$ cat config.mk
export PLATFORM = asap7
export DESIGN_NAME = obi_uart
export DESIGN_NICKNAME = d
export VERILOG_FILES = /design/src/rtl/soc_pkg.sv /design/src/rtl/sync_fifo.sv /design/src/rtl/obi_uart.sv
export SDC_FILE = /design/constraint.sdc
export NUM_CORES = 1
export LEC_CHECK = 0
export BUFFER_PORTS_ARGS = -buffer_cell BUFx2_ASAP7_75t_R
export CORE_ASPECT_RATIO = 0.75
export CORE_MARGIN = 2
export CORE_UTILIZATION = 44
export CORNER = TC
export CTS_CLUSTER_DIAMETER = 10
export DETAILED_ROUTE_END_ITERATION = 10
export PLACE_DENSITY = 0.74
export RECOVER_POWER = 100
export SYNTH_ARGS = -nofsm -noshare
export SYNTH_HDL_FRONTEND = slang
export SYNTH_SLANG_ARGS = --single-unit
$ cat constraint.sdc
# times in ps, capacitances in fF
create_clock -name clk_i -period 698 [get_ports clk_i]
set_input_delay 209.4 -clock clk_i [delete_from_list [all_inputs] [get_ports clk_i]]
set_output_delay 209.4 -clock clk_i [all_outputs]
set_load 5 [all_outputs]
$ cat src/rtl/soc_pkg.sv
// soc_pkg: shared SoC bus-decode enums and UART register map constants.
package soc_pkg;
  typedef enum logic [1:0] {BLK_MEM = 2'h0, BLK_UART = 2'h1, BLK_GPIO = 2'h2, BLK_TIMER = 2'h3} e_block_sel;
  typedef enum logic [1:0] {CS_ROM = 2'h0, CS_RAM = 2'h1, CS_PERIPH = 2'h2, CS_NONE = 2'h3} e_chip_sel;
  typedef enum logic [1:0] {DATA = 2'h0, STATUS = 2'h1, DIV = 2'h2} e_uart_reg;
  typedef enum logic [1:0] {S_IDLE, S_START, S_DATA, S_STOP} e_uart_st;
  localparam int unsigned ST_TX_FULL   = 0;
  localparam int unsigned ST_TX_EMPTY  = 1;
  localparam int unsigned ST_TX_BUSY   = 2;
  localparam int unsigned ST_RX_EMPTY  = 3;
  localparam int unsigned ST_RX_FULL   = 4;
  localparam int unsigned ST_RX_OVF    = 5;
  localparam int unsigned ST_TX_OVF    = 6;
  localparam int unsigned ST_FRAME_ERR = 7;
  localparam logic [15:0] UART_MIN_DIV = 16'd4;
endpackage

$ cat src/rtl/sync_fifo.sv
// sync_fifo: first-word fall-through FIFO; a push into a full FIFO is accepted when a pop happens in the same cycle.
module sync_fifo #(
  parameter int WIDTH = 8,
  parameter int DEPTH = 8
) (
  input  logic                     clk_i,
  input  logic                     rst_ni,
  input  logic                     push_i,
  input  logic [WIDTH-1:0]         data_i,
  input  logic                     pop_i,
  output logic [WIDTH-1:0]         data_o,
  output logic                     full_o,
  output logic                     empty_o,
  output logic [$clog2(DEPTH):0]   count_o
);
  localparam int AW = $clog2(DEPTH);
  logic [WIDTH-1:0] mem_q [DEPTH];
  logic [AW-1:0] wr_q, rd_q;
  logic [AW:0] cnt_q;
  logic do_push, do_pop;
  assign do_pop  = pop_i & ~empty_o;
  assign do_push = push_i & (~full_o | do_pop);
  assign full_o  = cnt_q == (AW+1)'(DEPTH);
  assign empty_o = cnt_q == '0;
  assign count_o = cnt_q;
  assign data_o  = mem_q[rd_q];
  always_ff @(posedge clk_i or negedge rst_ni) begin
    if (!rst_ni) begin
      wr_q  <= '0;
      rd_q  <= '0;
      cnt_q <= '0;
    end else begin
      if (do_push) wr_q <= wr_q + 1'b1;
      if (do_pop) rd_q <= rd_q + 1'b1;
      cnt_q <= cnt_q + (AW+1)'(do_push) - (AW+1)'(do_pop);
    end
  end
  always_ff @(posedge clk_i) begin
    if (do_push) mem_q[wr_q] <= data_i;
  end
endmodule

$ cat src/rtl/obi_uart.sv
// obi_uart: 8N1 UART as an OBI responder with TX/RX FIFOs, programmable divisor,
// sticky error flags and a registered level interrupt.
module obi_uart import soc_pkg::*; #(
  parameter int unsigned CLK_FREQ   = 25_000_000,
  parameter int unsigned BAUDRATE   = 115200,
  parameter int unsigned FIFO_DEPTH = 8
) (
  input  logic        clk_i,
  input  logic        rst_ni,
  input  logic        obi_req_i,
  output logic        obi_gnt_o,
  input  logic [31:0] obi_addr_i,
  input  logic        obi_we_i,
  input  logic [3:0]  obi_be_i,
  input  logic [31:0] obi_wdata_i,
  output logic        obi_rvalid_o,
  output logic [31:0] obi_rdata_o,
  output logic        uart_tx_o,
  input  logic        uart_rx_i,
  output logic        irq_o
);
  localparam logic [15:0] RST_DIV = 16'(CLK_FREQ / BAUDRATE);
  localparam int CW = $clog2(FIFO_DEPTH) + 1;
  logic [15:0] div_q, div_d, div_wr;
  logic rvalid_q, irq_q, rx_ovf_q, tx_ovf_q, ferr_q;
  logic [31:0] rdata_q, rdata_d;
  logic [1:0] reg_a;
  logic wr, rd, w1c;
  logic [7:0] status;
  logic tx_push, tx_pop, tx_full, tx_empty, tx_busy, tx_q;
  logic [7:0] tx_dout, tx_sh_q;
  logic [CW-1:0] tx_cnt, rx_cnt;
  e_uart_st tx_st_q, rx_st_q;
  logic [15:0] tx_cnt_q, tx_div_q, rx_cnt_q, rx_div_q;
  logic [2:0] tx_bit_q, rx_bit_q, rx_sync_q;
  logic rx_push, rx_pop, rx_full, rx_empty, rx_line, rx_fall, rx_stop, ferr_set, rx_ovf_set;
  logic [7:0] rx_dout, rx_sh_q;
  logic unused_ok;
  assign unused_ok = ^{obi_addr_i[31:4], obi_addr_i[1:0], obi_wdata_i[31:16], obi_be_i[3:2], tx_cnt, rx_cnt};
  assign obi_gnt_o    = obi_req_i;
  assign obi_rvalid_o = rvalid_q;
  assign obi_rdata_o  = rdata_q;
  assign uart_tx_o    = tx_q;
  assign irq_o        = irq_q;
  assign wr    = obi_req_i & obi_we_i;
  assign rd    = obi_req_i & ~obi_we_i;
  assign reg_a = obi_addr_i[3:2];
  assign w1c   = wr & (reg_a == STATUS) & obi_be_i[0];
  assign tx_push = wr & (reg_a == DATA) & obi_be_i[0];
  assign rx_pop  = rd & (reg_a == DATA) & ~rx_empty;
  assign tx_busy = tx_st_q != S_IDLE;
  assign status  = {ferr_q, tx_ovf_q, rx_ovf_q, rx_full, rx_empty, tx_busy, tx_empty, tx_full};
  assign rdata_d = !rd ? '0 :
                   (reg_a == DATA)   ? (rx_empty ? '0 : {23'b0, 1'b1, rx_dout}) :
                   (reg_a == STATUS) ? {24'b0, status} :
                   (reg_a == DIV)    ? {16'b0, div_q} : '0;
  assign div_wr = {obi_be_i[1] ? obi_wdata_i[15:8] : div_q[15:8], obi_be_i[0] ? obi_wdata_i[7:0] : div_q[7:0]};
  assign div_d  = (wr & (reg_a == DIV)) ? (div_wr < UART_MIN_DIV ? UART_MIN_DIV : div_wr) : div_q;
  assign tx_pop = ~tx_empty & (tx_st_q == S_IDLE | (tx_st_q == S_STOP & tx_cnt_q == '0));
  assign rx_line    = rx_sync_q[1];
  assign rx_fall    = rx_sync_q[2] & ~rx_sync_q[1];
  assign rx_stop    = rx_st_q == S_STOP & rx_cnt_q == '0;
  assign rx_push    = rx_stop & rx_line;
  assign ferr_set   = rx_stop & ~rx_line;
  assign rx_ovf_set = rx_push & rx_full & ~rx_pop;
  sync_fifo #(.WIDTH(8), .DEPTH(FIFO_DEPTH)) u_tx_fifo (
    .clk_i, .rst_ni, .push_i(tx_push), .data_i(obi_wdata_i[7:0]), .pop_i(tx_pop),
    .data_o(tx_dout), .full_o(tx_full), .empty_o(tx_empty), .count_o(tx_cnt)
  );
  sync_fifo #(.WIDTH(8), .DEPTH(FIFO_DEPTH)) u_rx_fifo (
    .clk_i, .rst_ni, .push_i(rx_push), .data_i(rx_sh_q), .pop_i(rx_pop),
    .data_o(rx_dout), .full_o(rx_full), .empty_o(rx_empty), .count_o(rx_cnt)
  );
  // Sticky flags: a set in the same cycle as its W1C wins.
  always_ff @(posedge clk_i or negedge rst_ni) begin
    if (!rst_ni) begin
      rvalid_q <= 1'b0;
      rdata_q  <= '0;
      div_q    <= RST_DIV;
      tx_ovf_q <= 1'b0;
      rx_ovf_q <= 1'b0;
      ferr_q   <= 1'b0;
      irq_q    <= 1'b0;
    end else begin
      rvalid_q <= obi_req_i;
      rdata_q  <= rdata_d;
      div_q    <= div_d;
      tx_ovf_q <= (tx_push & tx_full & ~tx_pop) | (tx_ovf_q & ~(w1c & obi_wdata_i[ST_TX_OVF]));
      rx_ovf_q <= rx_ovf_set | (rx_ovf_q & ~(w1c & obi_wdata_i[ST_RX_OVF]));
      ferr_q   <= ferr_set | (ferr_q & ~(w1c & obi_wdata_i[ST_FRAME_ERR]));
      irq_q    <= ~rx_empty | rx_ovf_q | tx_ovf_q | ferr_q;
    end
  end
  always_ff @(posedge clk_i or negedge rst_ni) begin
    if (!rst_ni) begin
      tx_st_q  <= S_IDLE;
      tx_cnt_q <= '0;
      tx_div_q <= RST_DIV;
      tx_bit_q <= '0;
      tx_sh_q  <= '0;
      tx_q     <= 1'b1;
    end else if (tx_pop) begin
      tx_st_q  <= S_START;
      tx_div_q <= div_q;
      tx_cnt_q <= div_q - 16'd1;
      tx_sh_q  <= tx_dout;
      tx_q     <= 1'b0;
    end else if (tx_st_q != S_IDLE) begin
      if (tx_cnt_q != '0) tx_cnt_q <= tx_cnt_q - 16'd1;
      else begin
        tx_cnt_q <= tx_div_q - 16'd1;
        case (tx_st_q)
          S_START: begin
            tx_st_q  <= S_DATA;
            tx_bit_q <= '0;
            tx_q     <= tx_sh_q[0];
            tx_sh_q  <= tx_sh_q >> 1;
          end
          S_DATA: begin
            tx_bit_q <= tx_bit_q + 3'd1;
            tx_q     <= (tx_bit_q == 3'd7) ? 1'b1 : tx_sh_q[0];
            tx_sh_q  <= tx_sh_q >> 1;
            if (tx_bit_q == 3'd7) tx_st_q <= S_STOP;
          end
          default: tx_st_q <= S_IDLE;
        endcase
      end
    end
  end
  // RX samples mid-bit: half a bit after the start edge, then every DIV cycles.
  always_ff @(posedge clk_i or negedge rst_ni) begin
    if (!rst_ni) begin
      rx_sync_q <= 3'b111;
      rx_st_q   <= S_IDLE;
      rx_cnt_q  <= '0;
      rx_div_q  <= RST_DIV;
      rx_bit_q  <= '0;
      rx_sh_q   <= '0;
    end else begin
      rx_sync_q <= {rx_sync_q[1:0], uart_rx_i};
      if (rx_st_q == S_IDLE) begin
        if (rx_fall) begin
          rx_st_q  <= S_START;
          rx_div_q <= div_q;
          rx_cnt_q <= (div_q >> 1) - 16'd1;
        end
      end else if (rx_cnt_q != '0) rx_cnt_q <= rx_cnt_q - 16'd1;
      else begin
        rx_cnt_q <= rx_div_q - 16'd1;
        case (rx_st_q)
          S_START: begin
            rx_st_q  <= rx_line ? S_IDLE : S_DATA;
            rx_bit_q <= '0;
          end
          S_DATA: begin
            rx_sh_q  <= {rx_line, rx_sh_q[7:1]};
            rx_bit_q <= rx_bit_q + 3'd1;
            if (rx_bit_q == 3'd7) rx_st_q <= S_STOP;
          end
          default: rx_st_q <= S_IDLE;
        endcase
      end
    end
  end
endmodule

==> results of run 1 <==
==> cell families after synthesis <==
family	synth area share, %
AOI/OAI and AO/OA	22.91
buffers and inverters	7.824
and+or+nand+nor	22.80
xor gates and xnor gates	2.944
other	0.04006
DFF	43.30
adders and majority gates	0.1869
==> power by group <==
part / internal (mW) / total [mW] / switching, mW
clock network: 0.183 / 0.357 / 0.174
registers: 0.532 / 0.619 / 0.0870
logic: 0.201 / 0.376 / 0.175
==> critical path: cells and delay by family, from the launching register on <==
family	cells	cell delay [ps]
XOR/XNOR	1	64
AO/OA/AOI/OAI	2	75
AND/OR/NAND/NOR	4	301
flip-flops	1	104
==> routing by layer <==
| metal | track usage (%) | vias to the layer above |
|---|---|---|
| M7 | 0 | - |
| M6 | 0 | 0 |
| M5 | 1.071 | 0 |
| M4 | 1.775 | 63 |
| M3 | 13.49 | 911 |
| M2 | 19.71 | 8219 |
| M1 | - | 5427 |
==> how the worst max path moves through the flow <==
stage | endpoint
after floorplan | u_rx_fifo.mem_q[3][1]$_DFFE_PP_
after global placement | u_rx_fifo.mem_q[1][1]$_DFFE_PP_
after detailed placement | u_rx_fifo.mem_q[1][2]$_DFFE_PP_
after CTS | u_tx_fifo.mem_q[4][5]$_DFFE_PP_
after global routing | u_tx_fifo.mem_q[4][2]$_DFFE_PP_
final | u_tx_fifo.mem_q[4][7]$_DFFE_PP_
==> area by class of cell <==
type                            count  share of cell area [%]
Multi-Input combinational cell   1040                   46.07
Sequential cell                   279                   40.93
Tie cell                          167                   3.161
Inverter                          150                   2.839
Clock buffer                       25                   2.587
Tap cell                          176                   2.221
Timing Repair Buffer               55                   1.754
Clock inverter                      5                  0.4417
==> cells in the mapped netlist, drive strengths merged <==
| cell type | n |
|---|---|
| AO32 | 3 |
| XNOR2 | 34 |
| NOR3 | 2 |
| BUF | 136 |
| AO22 | 1 |
| OA21 | 144 |
| AOI221 | 1 |
| OR4 | 31 |
| OR3 | 44 |
| AND4 | 34 |
| NAND2 | 197 |
| XOR2 | 6 |
| TIEHI | 1 |
| AOI22 | 6 |
| OAI21 | 27 |
| TIELO | 1 |
| AOI21 | 88 |
| INV | 150 |
| DFFHQN | 128 |
| FA | 2 |
| AO211 | 2 |
| OA211 | 70 |
| OA222 | 8 |
| OR5 | 10 |
| OAI22 | 3 |
| AOI211 | 4 |
| OA31 | 2 |
| NAND3 | 4 |
| AND3 | 52 |
| NOR2 | 73 |
| AND2 | 80 |
| DFFASRHQN | 151 |
| AO21 | 85 |
| OR2 | 18 |
| AO221 | 9 |
==> sequential cells by signal, indices dropped and copies added, names as in the netlist, 2 cells and up <==
register / count
tx_sh_q: 8
u_rx_fifo.rd_q: 3
rx_sh_q: 8
rx_st_q: 2
rx_sync_q: 3
u_tx_fifo.wr_q: 3
u_tx_fifo.mem_q: 64
tx_cnt_q: 16
tx_bit_q: 3
u_tx_fifo.rd_q: 3
u_rx_fifo.count_o: 4
rx_div_q: 16
rx_cnt_q: 16
u_rx_fifo.wr_q: 3
u_tx_fifo.count_o: 4
div_q: 16
obi_rdata_o: 16
u_rx_fifo.mem_q: 64
tx_div_q: 16
rx_bit_q: 3
tx_st_q: 2
==> placed cells by master, fill, tap and decap left out, types with 4 or more instances in the layout <==
cell         Yosys  final
AND2x2          80     80
AND3x1          52     52
AND4x1          33     33
AO21x1          85     85
AO221x1          9      9
AOI211x1         4      4
AOI21x1         88     88
AOI22x1          6      6
BUFx16f          0     14
BUFx2          120     56
BUFx8            0      5
DFFASRHQNx1    151    151
DFFHQNx1       128    128
INVx1          150    150
NAND2x1        196    197
NOR2x1          71     73
OA211x2         70     70
OA21x2         144    144
OA222x2          8      8
OAI21x1         27     27
OR2x2           18     18
OR3x1           43     44
OR4x1           24     25
OR4x2            7      6
OR5x1           10     10
TIEHIx1          1    151
TIELOx1          1     16
XNOR2x2         33     33
XOR2x2           6      6
==> metrics by stage <==
| stage | cell area (sq um) | util [%] | hold WS (ps) | power, mW | worst slack, ps |
|---|---|---|---|---|---|
| 6_report | 231.1 | 47.66 | 48.42 | 1.353 | 120.2 |
| 5_1_grt | 231.1 | 47.66 | 50.44 | 1.394 | 100.5 |
| 3_3_place_gp | 224.5 | 46.32 | 47.51 | 1.001 | 101.8 |
| 4_1_cts | 231.5 | 47.76 | 48.01 | 1.358 | 171.8 |
| 2_1_floorplan | 225.6 | - | 46.63 | 0.9619 | 192.9 |
| 3_5_place_dp | 224.5 | 46.32 | 48.10 | 1.006 | 99.54 |
==> key figures, run 1 <==
Clock tree
  – Clock latency on the worst-skew pair: 90 ps
  – Inserted Clock Buffers: 17
  – CTS clk-pin slew, worst paths: 17 ps
  – Clock Sink Count: 279
  – Cts hold-fix bufs: 0
  – Clock Path Buffers: 3
  – CTS tree: done
  – # resized after CTS: 0
  – # Post-CTS Setup Buffers: 0
  – CTS H-tree lvls: 1
  – CTS root buffer: BUFx8

Placement
  – IO Port Bufs: 44
  – DPL Wire Length: 3.050 mm
  – Post-Place Cells: 1867
  – Gpl congestion: 0.5542

Routing
  – Vias per Instance: 7.707
  – DRC violation total after the first TritonRoute iteration: 368
  – DRC Markers: 0
  – M2 WL: 1.806 mm
  – Final wirelength: 4.326 mm
  – WL M4: 500 um
  – DRT Pass-1 Iters: 4
  – Wire length on M3: 1.932 mm
  – WL/cell: 2.280 um
  – DR top layer: M5
  – Vias: 14620
  – Antenna Nets Post-Route: 0

Layout
  – Multi-input logic area: 106.4 sq um
  – Antenna Cells: 0
  – Area grow syn2layout: 5.801%
  – Storage cell area: 94.57 sq um
  – Non-filler instance count after layout: 1897
  – Layout fillers: 2408
  – Final nets: 1785
  – Share of post-route cells with drive strength above 1: 26.50%

Critical path
  – CP Launch Type: flop
  – Worst setup startpoint: tx_st_q[1]$_DFFE_PN0P_
  – Reg2reg path depth: 7
  – Worst-path cell chain: XOR2x2 -> NOR2x1 -> AND2x2 -> OAI21x1 -> OR4x1 -> NAND2x1 -> OA21x2
  – FF-to-FF Start: tx_st_q[1]$_DFFE_PN0P_
  – Worst path max stage delay: 104 ps
  – Critical path's slowest cell: DFFASRHQNx1
  – RR Endpoint: u_tx_fifo.mem_q[4][7]$_DFFE_PP_
  – CP Capture Type: flop
  – Class of the most critical setup path: flop to flop
  – Reg2reg setup slack: 120 ps
  – Worst Path Max Fanout: 26
  – Worst EP required: 770 ps
  – Crit path DAT: 650 ps

Timing
  – Final-report hold violation count: 0
  – Slew HR: -5.609%
  – Setup TNS: 0 ps
  – Shortest period the worst path allows: 577.8 ps
  – Fin crit share: 82.79%
  – RSZ-0062 raised after global routing: false
  – Max Transition Viols Final: 55
  – Least-Margin Pin Slew: 337.9 ps
  – Fmax: 1731 MHz
  – Setup Skew: 10.27 ps
  – Final setup violation count: 0

Die
  – Core area: 484.8 sq um
  – IO Pins: 109
  – Die H: 23.29 um
  – Die width: 29.73 um
  – Initial core utilization: 45.05%
  – Die area: 692.4 sq um
  – # rows: 70

GRT
  – GRT Overall Usage: 7.385%
  – Vias in the first global route: 12680
  – First-pass GRT wire length: 6.801 mm
  – Largest net degree at the start of global routing: 69
  – Total congestion overflow: 0

Power
  – Leak: 191.2 nW
  – Pwr/cell area: 5854 mW/mm^2
  – Peak supply drop: 2.903 mV

Logic synthesis
  – Synth warnings: 1
  – Top cells by area, synth: DFFASRHQNx1 (26%), DFFHQNx1 (17%), NAND2x1 (7.9%), OA21x2 (6.7%), AOI21x1 (4.7%)
  – Register area share after synthesis: 43.30%
  – Post-Synthesis Cells: 1607
  – Mapped Area: 218.4 sq um
  – Top-area cell type share of the netlist area: 26.21%
  – Avg Cell Area, Syn: 0.1359 sq um
  – Synthesized flop and latch total: 279
  – Most area-hungry cell type in the Yosys netlist: DFFASRHQNx1
  – Yosys cell types: 45

Outcome
  – Status: finished, violations left
  – Failing checks: max-slew violations

Worst hold path
  – Worst Hold Depth: 1
  – Worst Hold Launch: rx_sync_q[0]$_DFF_PN1_
  – Hold EP: rx_sync_q[1]$_DFF_PN1_
  – HP Class: flop to flop

Job
  – Max_cap viols: 0
Power figures use the tool's default switching activity.
==> run 2, diff against run 1 <==
==> constraint.sdc (replaced) <==
# times in ps, capacitances in fF
create_clock -name clk_i -period 570 [get_ports clk_i]
set_input_delay 171 -clock clk_i [delete_from_list [all_inputs] [get_ports clk_i]]
set_output_delay 171 -clock clk_i [all_outputs]
set_load 5 [all_outputs]
==> key figures, run 2 (same netlist as run 1, synthesis figures left out) <==
Timing
  – RSZ-0062 raised after global routing: false
  – Fmax: 1862 MHz
  – Final setup violation count: 0
  – Shortest period the worst path allows: 537.0 ps
  – Slew HR: -14.87%
  – Setup Skew: 13.28 ps
  – Setup TNS: 0 ps
  – Max Transition Viols Final: 65
  – Fin crit share: 94.21%
  – Least-Margin Pin Slew: 367.6 ps
  – Final-report hold violation count: 0

Layout
  – Antenna Cells: 0
  – Share of post-route cells with drive strength above 1: 26.89%
  – Commonest non-fill, non-tap cell in the layout: NAND2x1
  – Final nets: 1797
  – Largest registers: u_rx_fifo.mem_q: 64 flops, u_tx_fifo.mem_q: 64 flops
  – Area grow syn2layout: 6.289%
  – Most frequent cells in the layout: NAND2x1 (197), INVx1 (152), DFFASRHQNx1 (151), TIEHIx1 (151), OA21x2 (144)

GRT
  – M4 Usage GRT: 1.747%
  – Total congestion overflow: 0
  – Global routing M3 resource utilization: 13.88%
  – Largest net degree at the start of global routing: 67
  – GR peak layer: M2
  – First-pass GRT wire length: 6.870 mm
  – GRT Overall Usage: 7.483%
  – Vias in the first global route: 12940
  – GR Layer Usage M2: 19.80%

Power
  – Sequential share of power: 45.6%
  – Clock power share: 26.6%
  – Switching Share: 32.50%
  – Pwr/cell area: 7169 mW/mm^2
  – Int Pwr: 1.123 mW
  – Logic pwr share: 27.8%
  – Total power: 1.664 mW
  – Switch Pwr: 0.5409 mW
  – Peak supply drop: 2.949 mV
  – Leak: 192.9 nW

Critical path
  – CP Capture Type: flop
  – Worst path max stage delay: 92 ps
  – Worst-path cell chain: BUFx2 -> XOR2x2 -> NOR2x1 -> AND2x2 -> BUFx3 -> OA21x2 -> AND4x1 -> NOR2x1 -> AO21x1
  – Crit-path leading delay family: simple AND/OR/NAND/NOR gates
  – FF-to-FF Start: tx_st_q[1]$_DFFE_PN0P_
  – Bufs and invs on worst path: 2
  – Critical path's slowest cell: AND4x1
  – CP Launch Type: flop
  – Worst setup startpoint: tx_st_q[1]$_DFFE_PN0P_
  – Crit path DAT: 618 ps
  – Worst Path Max Fanout: 26
  – Reg2reg setup slack: 33 ps
  – Most used cell, CP: NOR2x1
  – Worst EP required: 651 ps
  – Class of the most critical setup path: flop to flop

Clock tree
  – Cts hold-fix bufs: 0
  – Clock Sink Count: 279
  – CTS tree: done
  – # resized after CTS: 0
  – Clock latency on the worst-skew pair: 92 ps
  – Clock Path Buffers: 3
  – Inserted Clock Buffers: 17
  – # Post-CTS Setup Buffers: 0
  – CTS root buffer: BUFx8
  – CTS clk-pin slew, worst paths: 17 ps
  – CTS H-tree lvls: 1

Die
  – Die H: 23.29 um
  – Initial core utilization: 45.05%
  – Die width: 29.73 um
  – IO Pins: 109
  – Core area: 484.8 sq um
  – # rows: 70
  – Die area: 692.4 sq um

Placement
  – DPL Wire Length: 3.126 mm
  – Gpl congestion: 0.5556
  – IO Port Bufs: 44

Routing
  – DRC Markers: 0
  – Antenna Nets Post-Route: 0
  – Final wirelength: 4.411 mm
  – WL/cell: 2.311 um
  – Vias: 14800
  – DRC violation total after the first TritonRoute iteration: 398
  – DRT Pass-1 Iters: 4
  – Vias per Instance: 7.750

Outcome
  – Status: finished, violations left
  – Failing checks: max-slew violations

Job
  – Max_cap viols: 0

Worst hold path
  – Worst Hold Launch: rx_sync_q[0]$_DFF_PN1_
  – HP Class: flop to flop
==> run 2: cell types whose count changed in the layout (fill, tap and decap cells not counted) <==
cell	before	now
BUFx2	56	61
BUFx3	3	6
BUFx10	1	3
CKINVDCx5p33	0	2
INVx1	150	152
BUFx5	1	0
BUFx8	5	4
CKINVDCx12	1	0
CKINVDCx8	1	0
INVx13	0	1
INVx3	1	2
==> run 2: worst paths after layout <==
kind,end,cells after the start
worst min-delay path,rx_sync_q[1]$_DFF_PN1_,1
max in group asynchronous,u_tx_fifo.rd_q[1]$_DFFE_PN0P_,3
min in group asynchronous,rx_div_q[9]$_DFFE_PN0P_,1
worst max register to register,u_tx_fifo.mem_q[0][3]$_DFFE_PP_,9
worst min register to register,rx_sync_q[1]$_DFF_PN1_,1
worst max-delay path,u_tx_fifo.mem_q[0][3]$_DFFE_PP_,9
==> run 2: metal layers <==
| layer | wire, um | up-vias |
|---|---|---|
| M7 | 0 | - |
| M6 | 3 | 0 |
| M5 | 91 | 2 |
| M4 | 526 | 65 |
| M3 | 1976 | 970 |
| M2 | 1813 | 8307 |
| M1 | - | 5451 |
==> run 2: through the flow <==
stage | setup slack, ps | std cells | utilization, % | hold WS (ps) | area [sq um]
3_3_place_gp | 71.92 | 1879 | 46.53 | 47.70 | 225.6
2_1_floorplan | 103.3 | 1772 | - | 46.63 | 225.6
5_1_grt | 18.10 | 1909 | 47.88 | 47.93 | 232.1
6_report | 33.02 | 1909 | 47.88 | 46.62 | 232.1
4_1_cts | 63.96 | 1909 | 48.01 | 47.05 | 232.7
3_5_place_dp | 71.70 | 1879 | 46.53 | 47.74 | 225.6
==> run 2: power by group through the flow <==
stage	sequential, mW	clock, mW	combinational [mW]
finish	0.759	0.443	0.462
detailed placement	0.774	0	0.462
CTS	0.759	0.447	0.464
floorplan	0.740	0	0.438
global placement	0.772	0	0.457
global route	0.764	0.463	0.486
==> run 2: area by class of cell <==
class	count	area, sq um
clock buffer	21	5.803
clock inverter	9	1.341
fill	2395	252.7
inverter	150	6.561
multi-input combinational	1040	106.4
sequential	279	94.57
tap	176	5.132
tie	167	7.305
timing repair buffer	67	4.972
==> run 2: worst reg2reg max path, delay by kind of cell, from the launching register on <==
kind,cells,stage delay [ps]
AOI/OAI and AO/OA,2,82
buffers and inverters,2,86
xor gates and xnor gates,1,53
and+or+nand+nor,4,254
DFF,1,55
==> run 3, diff against run 2 <==
--- a/config.mk
+++ b/config.mk
@@ -5,6 +5,7 @@
 export SDC_FILE = /design/constraint.sdc
 export NUM_CORES = 1
 export LEC_CHECK = 0
+export ABC_AREA = 1
 export BUFFER_PORTS_ARGS = -buffer_cell BUFx2_ASAP7_75t_R
 export CORE_ASPECT_RATIO = 0.75
 export CORE_MARGIN = 2
==> key figures, run 3 <==
Outcome
  – Status: finished, violations left
  – Failing checks: max-slew violations

Critical path
  – Worst Path Max Fanout: 45
  – Class of the most critical setup path: flop to flop
  – Critical path's slowest cell: DFFASRHQNx1
  – Crit-path leading delay family: simple AND/OR/NAND/NOR gates
  – CP Capture Type: flop
  – Bufs and invs on worst path: 3
  – Crit path DAT: 582 ps
  – Worst-path cell chain: INVx1 -> NOR2x1 -> OR2x2 -> NOR2x1 -> NAND2x2 -> INVx5 -> NAND2x1 -> NAND2x1 -> INVx2 -> NAND2x1 -> NOR2x2 -> NAND3x1 -> NAND2x1 -> AOI21x1
  – Worst path max stage delay: 79 ps
  – CP Launch Type: flop
  – Worst EP required: 633 ps
  – Most used cell, CP: NAND2x1

Timing
  – RSZ-0062 raised after global routing: false
  – Fin crit share: 91.10%
  – Final-report hold violation count: 0
  – Slew HR: -1.172%
  – Max Transition Viols Final: 11
  – Setup Skew: 9.266 ps
  – Shortest period the worst path allows: 519.3 ps
  – Fmax: 1926 MHz
  – Least-Margin Pin Slew: 323.8 ps
  – Setup slack after layout: 50.72 ps
  – Final setup violation count: 0
  – Setup TNS: 0 ps

Routing
  – Vias per Instance: 7.379
  – Final wirelength: 4.373 mm
  – DRT Pass-1 Iters: 4
  – Vias: 14520
  – Antenna Nets Post-Route: 0
  – DRC violation total after the first TritonRoute iteration: 431
  – WL/cell: 2.222 um
  – DRC Markers: 0

Layout
  – Multi-input logic area: 105.3 sq um
  – Storage cell area: 94.57 sq um
  – Share of post-route cells with drive strength above 1: 14.73%
  – Antenna Cells: 0
  – Layout fillers: 2459
  – Final nets: 1857
  – Largest registers: u_rx_fifo.mem_q: 64 flops, u_tx_fifo.mem_q: 64 flops
  – Commonest non-fill, non-tap cell in the layout: INVx1
  – Area of all placed cells without fillers: 234.7 sq um
  – Area grow syn2layout: 7.513%
  – Most frequent cells in the layout: INVx1 (226), AO21x1 (206), NAND2x1 (169)

Logic synthesis
  – Leading cell types by count after synthesis: INVx1 (224), AO21x1 (205), NAND2x1 (165), NOR2x1 (160), DFFASRHQNx1 (151)
  – Top-area cell type share of the netlist area: 26.22%
  – Avg Cell Area, Syn: 0.1335 sq um
  – Post-Synthesis Cells: 1635
  – Synth warnings: 1
  – Mapped Area: 218.3 sq um
  – Most area-hungry cell type in the Yosys netlist: DFFASRHQNx1
  – Synth Flop Type: DFFASRHQNx1
  – FFs w/ async S/R, synth: 54.12%
  – Register area share after synthesis: 43.31%
  – Top cells by area, synth: DFFASRHQNx1 (26%), DFFHQNx1 (17%), AO21x1 (8.2%), NAND2x1 (6.6%), NOR2x1 (6.4%)
  – Yosys cell types: 43
  – Cell with the most instances after synthesis: INVx1
  – Synthesized flop and latch total: 279

Clock tree
  – # Post-CTS Setup Buffers: 0
  – Clock Sink Count: 279
  – Clock Path Buffers: 3
  – Clock latency on the worst-skew pair: 88 ps
  – # resized after CTS: 0
  – Cts hold-fix bufs: 0
  – Inserted Clock Buffers: 17
  – CTS root buffer: BUFx8
  – CTS clk-pin slew, worst paths: 17 ps
  – CTS tree: done
  – CTS H-tree lvls: 1

GRT
  – M4 Usage GRT: 1.181%
  – Largest net degree at the start of global routing: 62
  – Total congestion overflow: 0
  – First-pass GRT wire length: 6.855 mm
  – GR peak layer: M2
  – GR Layer Usage M2: 19.37%
  – Global routing M3 resource utilization: 14.53%
  – GRT Overall Usage: 7.454%
  – Vias in the first global route: 13000

Placement
  – Gpl congestion: 0.5595
  – IO Port Bufs: 44
  – DPL Wire Length: 3.154 mm
  – Place WS: 40.82 ps
  – Placed instance area: 228.0 sq um

Die
  – Initial core utilization: 45.04%
  – Die H: 23.29 um
  – Core area: 484.8 sq um
  – IO Pins: 109
  – Die width: 29.72 um
  – # rows: 70
  – Die area: 692.3 sq um

Power
  – Peak supply drop: 2.666 mV
  – Leak: 179.9 nW
  – Pwr/cell area: 8512 mW/mm^2

Job
  – Max_cap viols: 0

Worst hold path
  – HP Class: flop to flop
## run 3: cells by family after synthesis
logic type               synth area share (%)
XOR/XNOR                                2.524
other                                 0.04007
adder cells (fa/ha/maj)                0.1870
buffers and inverters                   8.240
flip-flops                              43.31
AO/OA/AOI/OAI                           25.07
AND/OR/NAND/NOR                         20.63
## run 3: cell type report
| class | instances | area share [%] |
|---|---|---|
| inverter | 231 | 4.354 |
| sequential | 279 | 40.29 |
| clock inverter | 7 | 0.4472 |
| clock buffer | 22 | 2.720 |
| tap | 176 | 2.186 |
| timing repair buffer | 63 | 2.025 |
| tie | 167 | 3.112 |
| multi-input combinational | 1023 | 44.87 |
## run 3: metal layers
metal	vias up	routed length (um)
M4	86	441
M6	0	0
M2	8179	1781
M1	5431	-
M5	0	94
M3	826	2054
M7	-	0
## run 3: worst reg2reg max path: cells and delay by family (launching register included)
kind                   cells  stage delay (ps)
AOI/OAI and AO/OA          1               12
DFF                        1               79
buffers and inverters      3              106
and+or+nand+nor           10              299
## run 3: path summary, 6_finish.rpt
path,start,end,slack (ps),cells past startpoint
worst max-delay path,tx_st_q[1]$_DFFE_PN0P_,tx_cnt_q[15]$_DFFE_PN0P_,51,14
worst min-delay path,rx_sync_q[0]$_DFF_PN1_,rx_sync_q[1]$_DFF_PN1_,46,1
worst max register to register,tx_st_q[1]$_DFFE_PN0P_,tx_cnt_q[15]$_DFFE_PN0P_,51,14
worst min register to register,rx_sync_q[0]$_DFF_PN1_,rx_sync_q[1]$_DFF_PN1_,46,1
max in group asynchronous,rst_ni,rx_sync_q[0]$_DFF_PN1_,261,2
min in group asynchronous,rst_ni,tx_div_q[1]$_DFFE_PN0P_,82,1
## run 3: report_power, final
part | switching (mW) | internal, mW
Sequential | 0.106 | 0.709
Combinational | 0.396 | 0.322
Clock | 0.218 | 0.248
## run 3: through the flow
| stage | instances | power, mW | utilization, % | hold slack [ps] |
|---|---|---|---|---|
| floorplan | 1800 | 1.464 | - | 46.63 |
| global placement | 1939 | 1.537 | 47.02 | 46.92 |
| detailed placement | 1939 | 1.547 | 47.02 | 46.97 |
| CTS | 1968 | 2.003 | 48.56 | 46.15 |
| global route | 1968 | 2.059 | 48.42 | 47.47 |
| finish | 1968 | 1.998 | 48.42 | 45.91 |
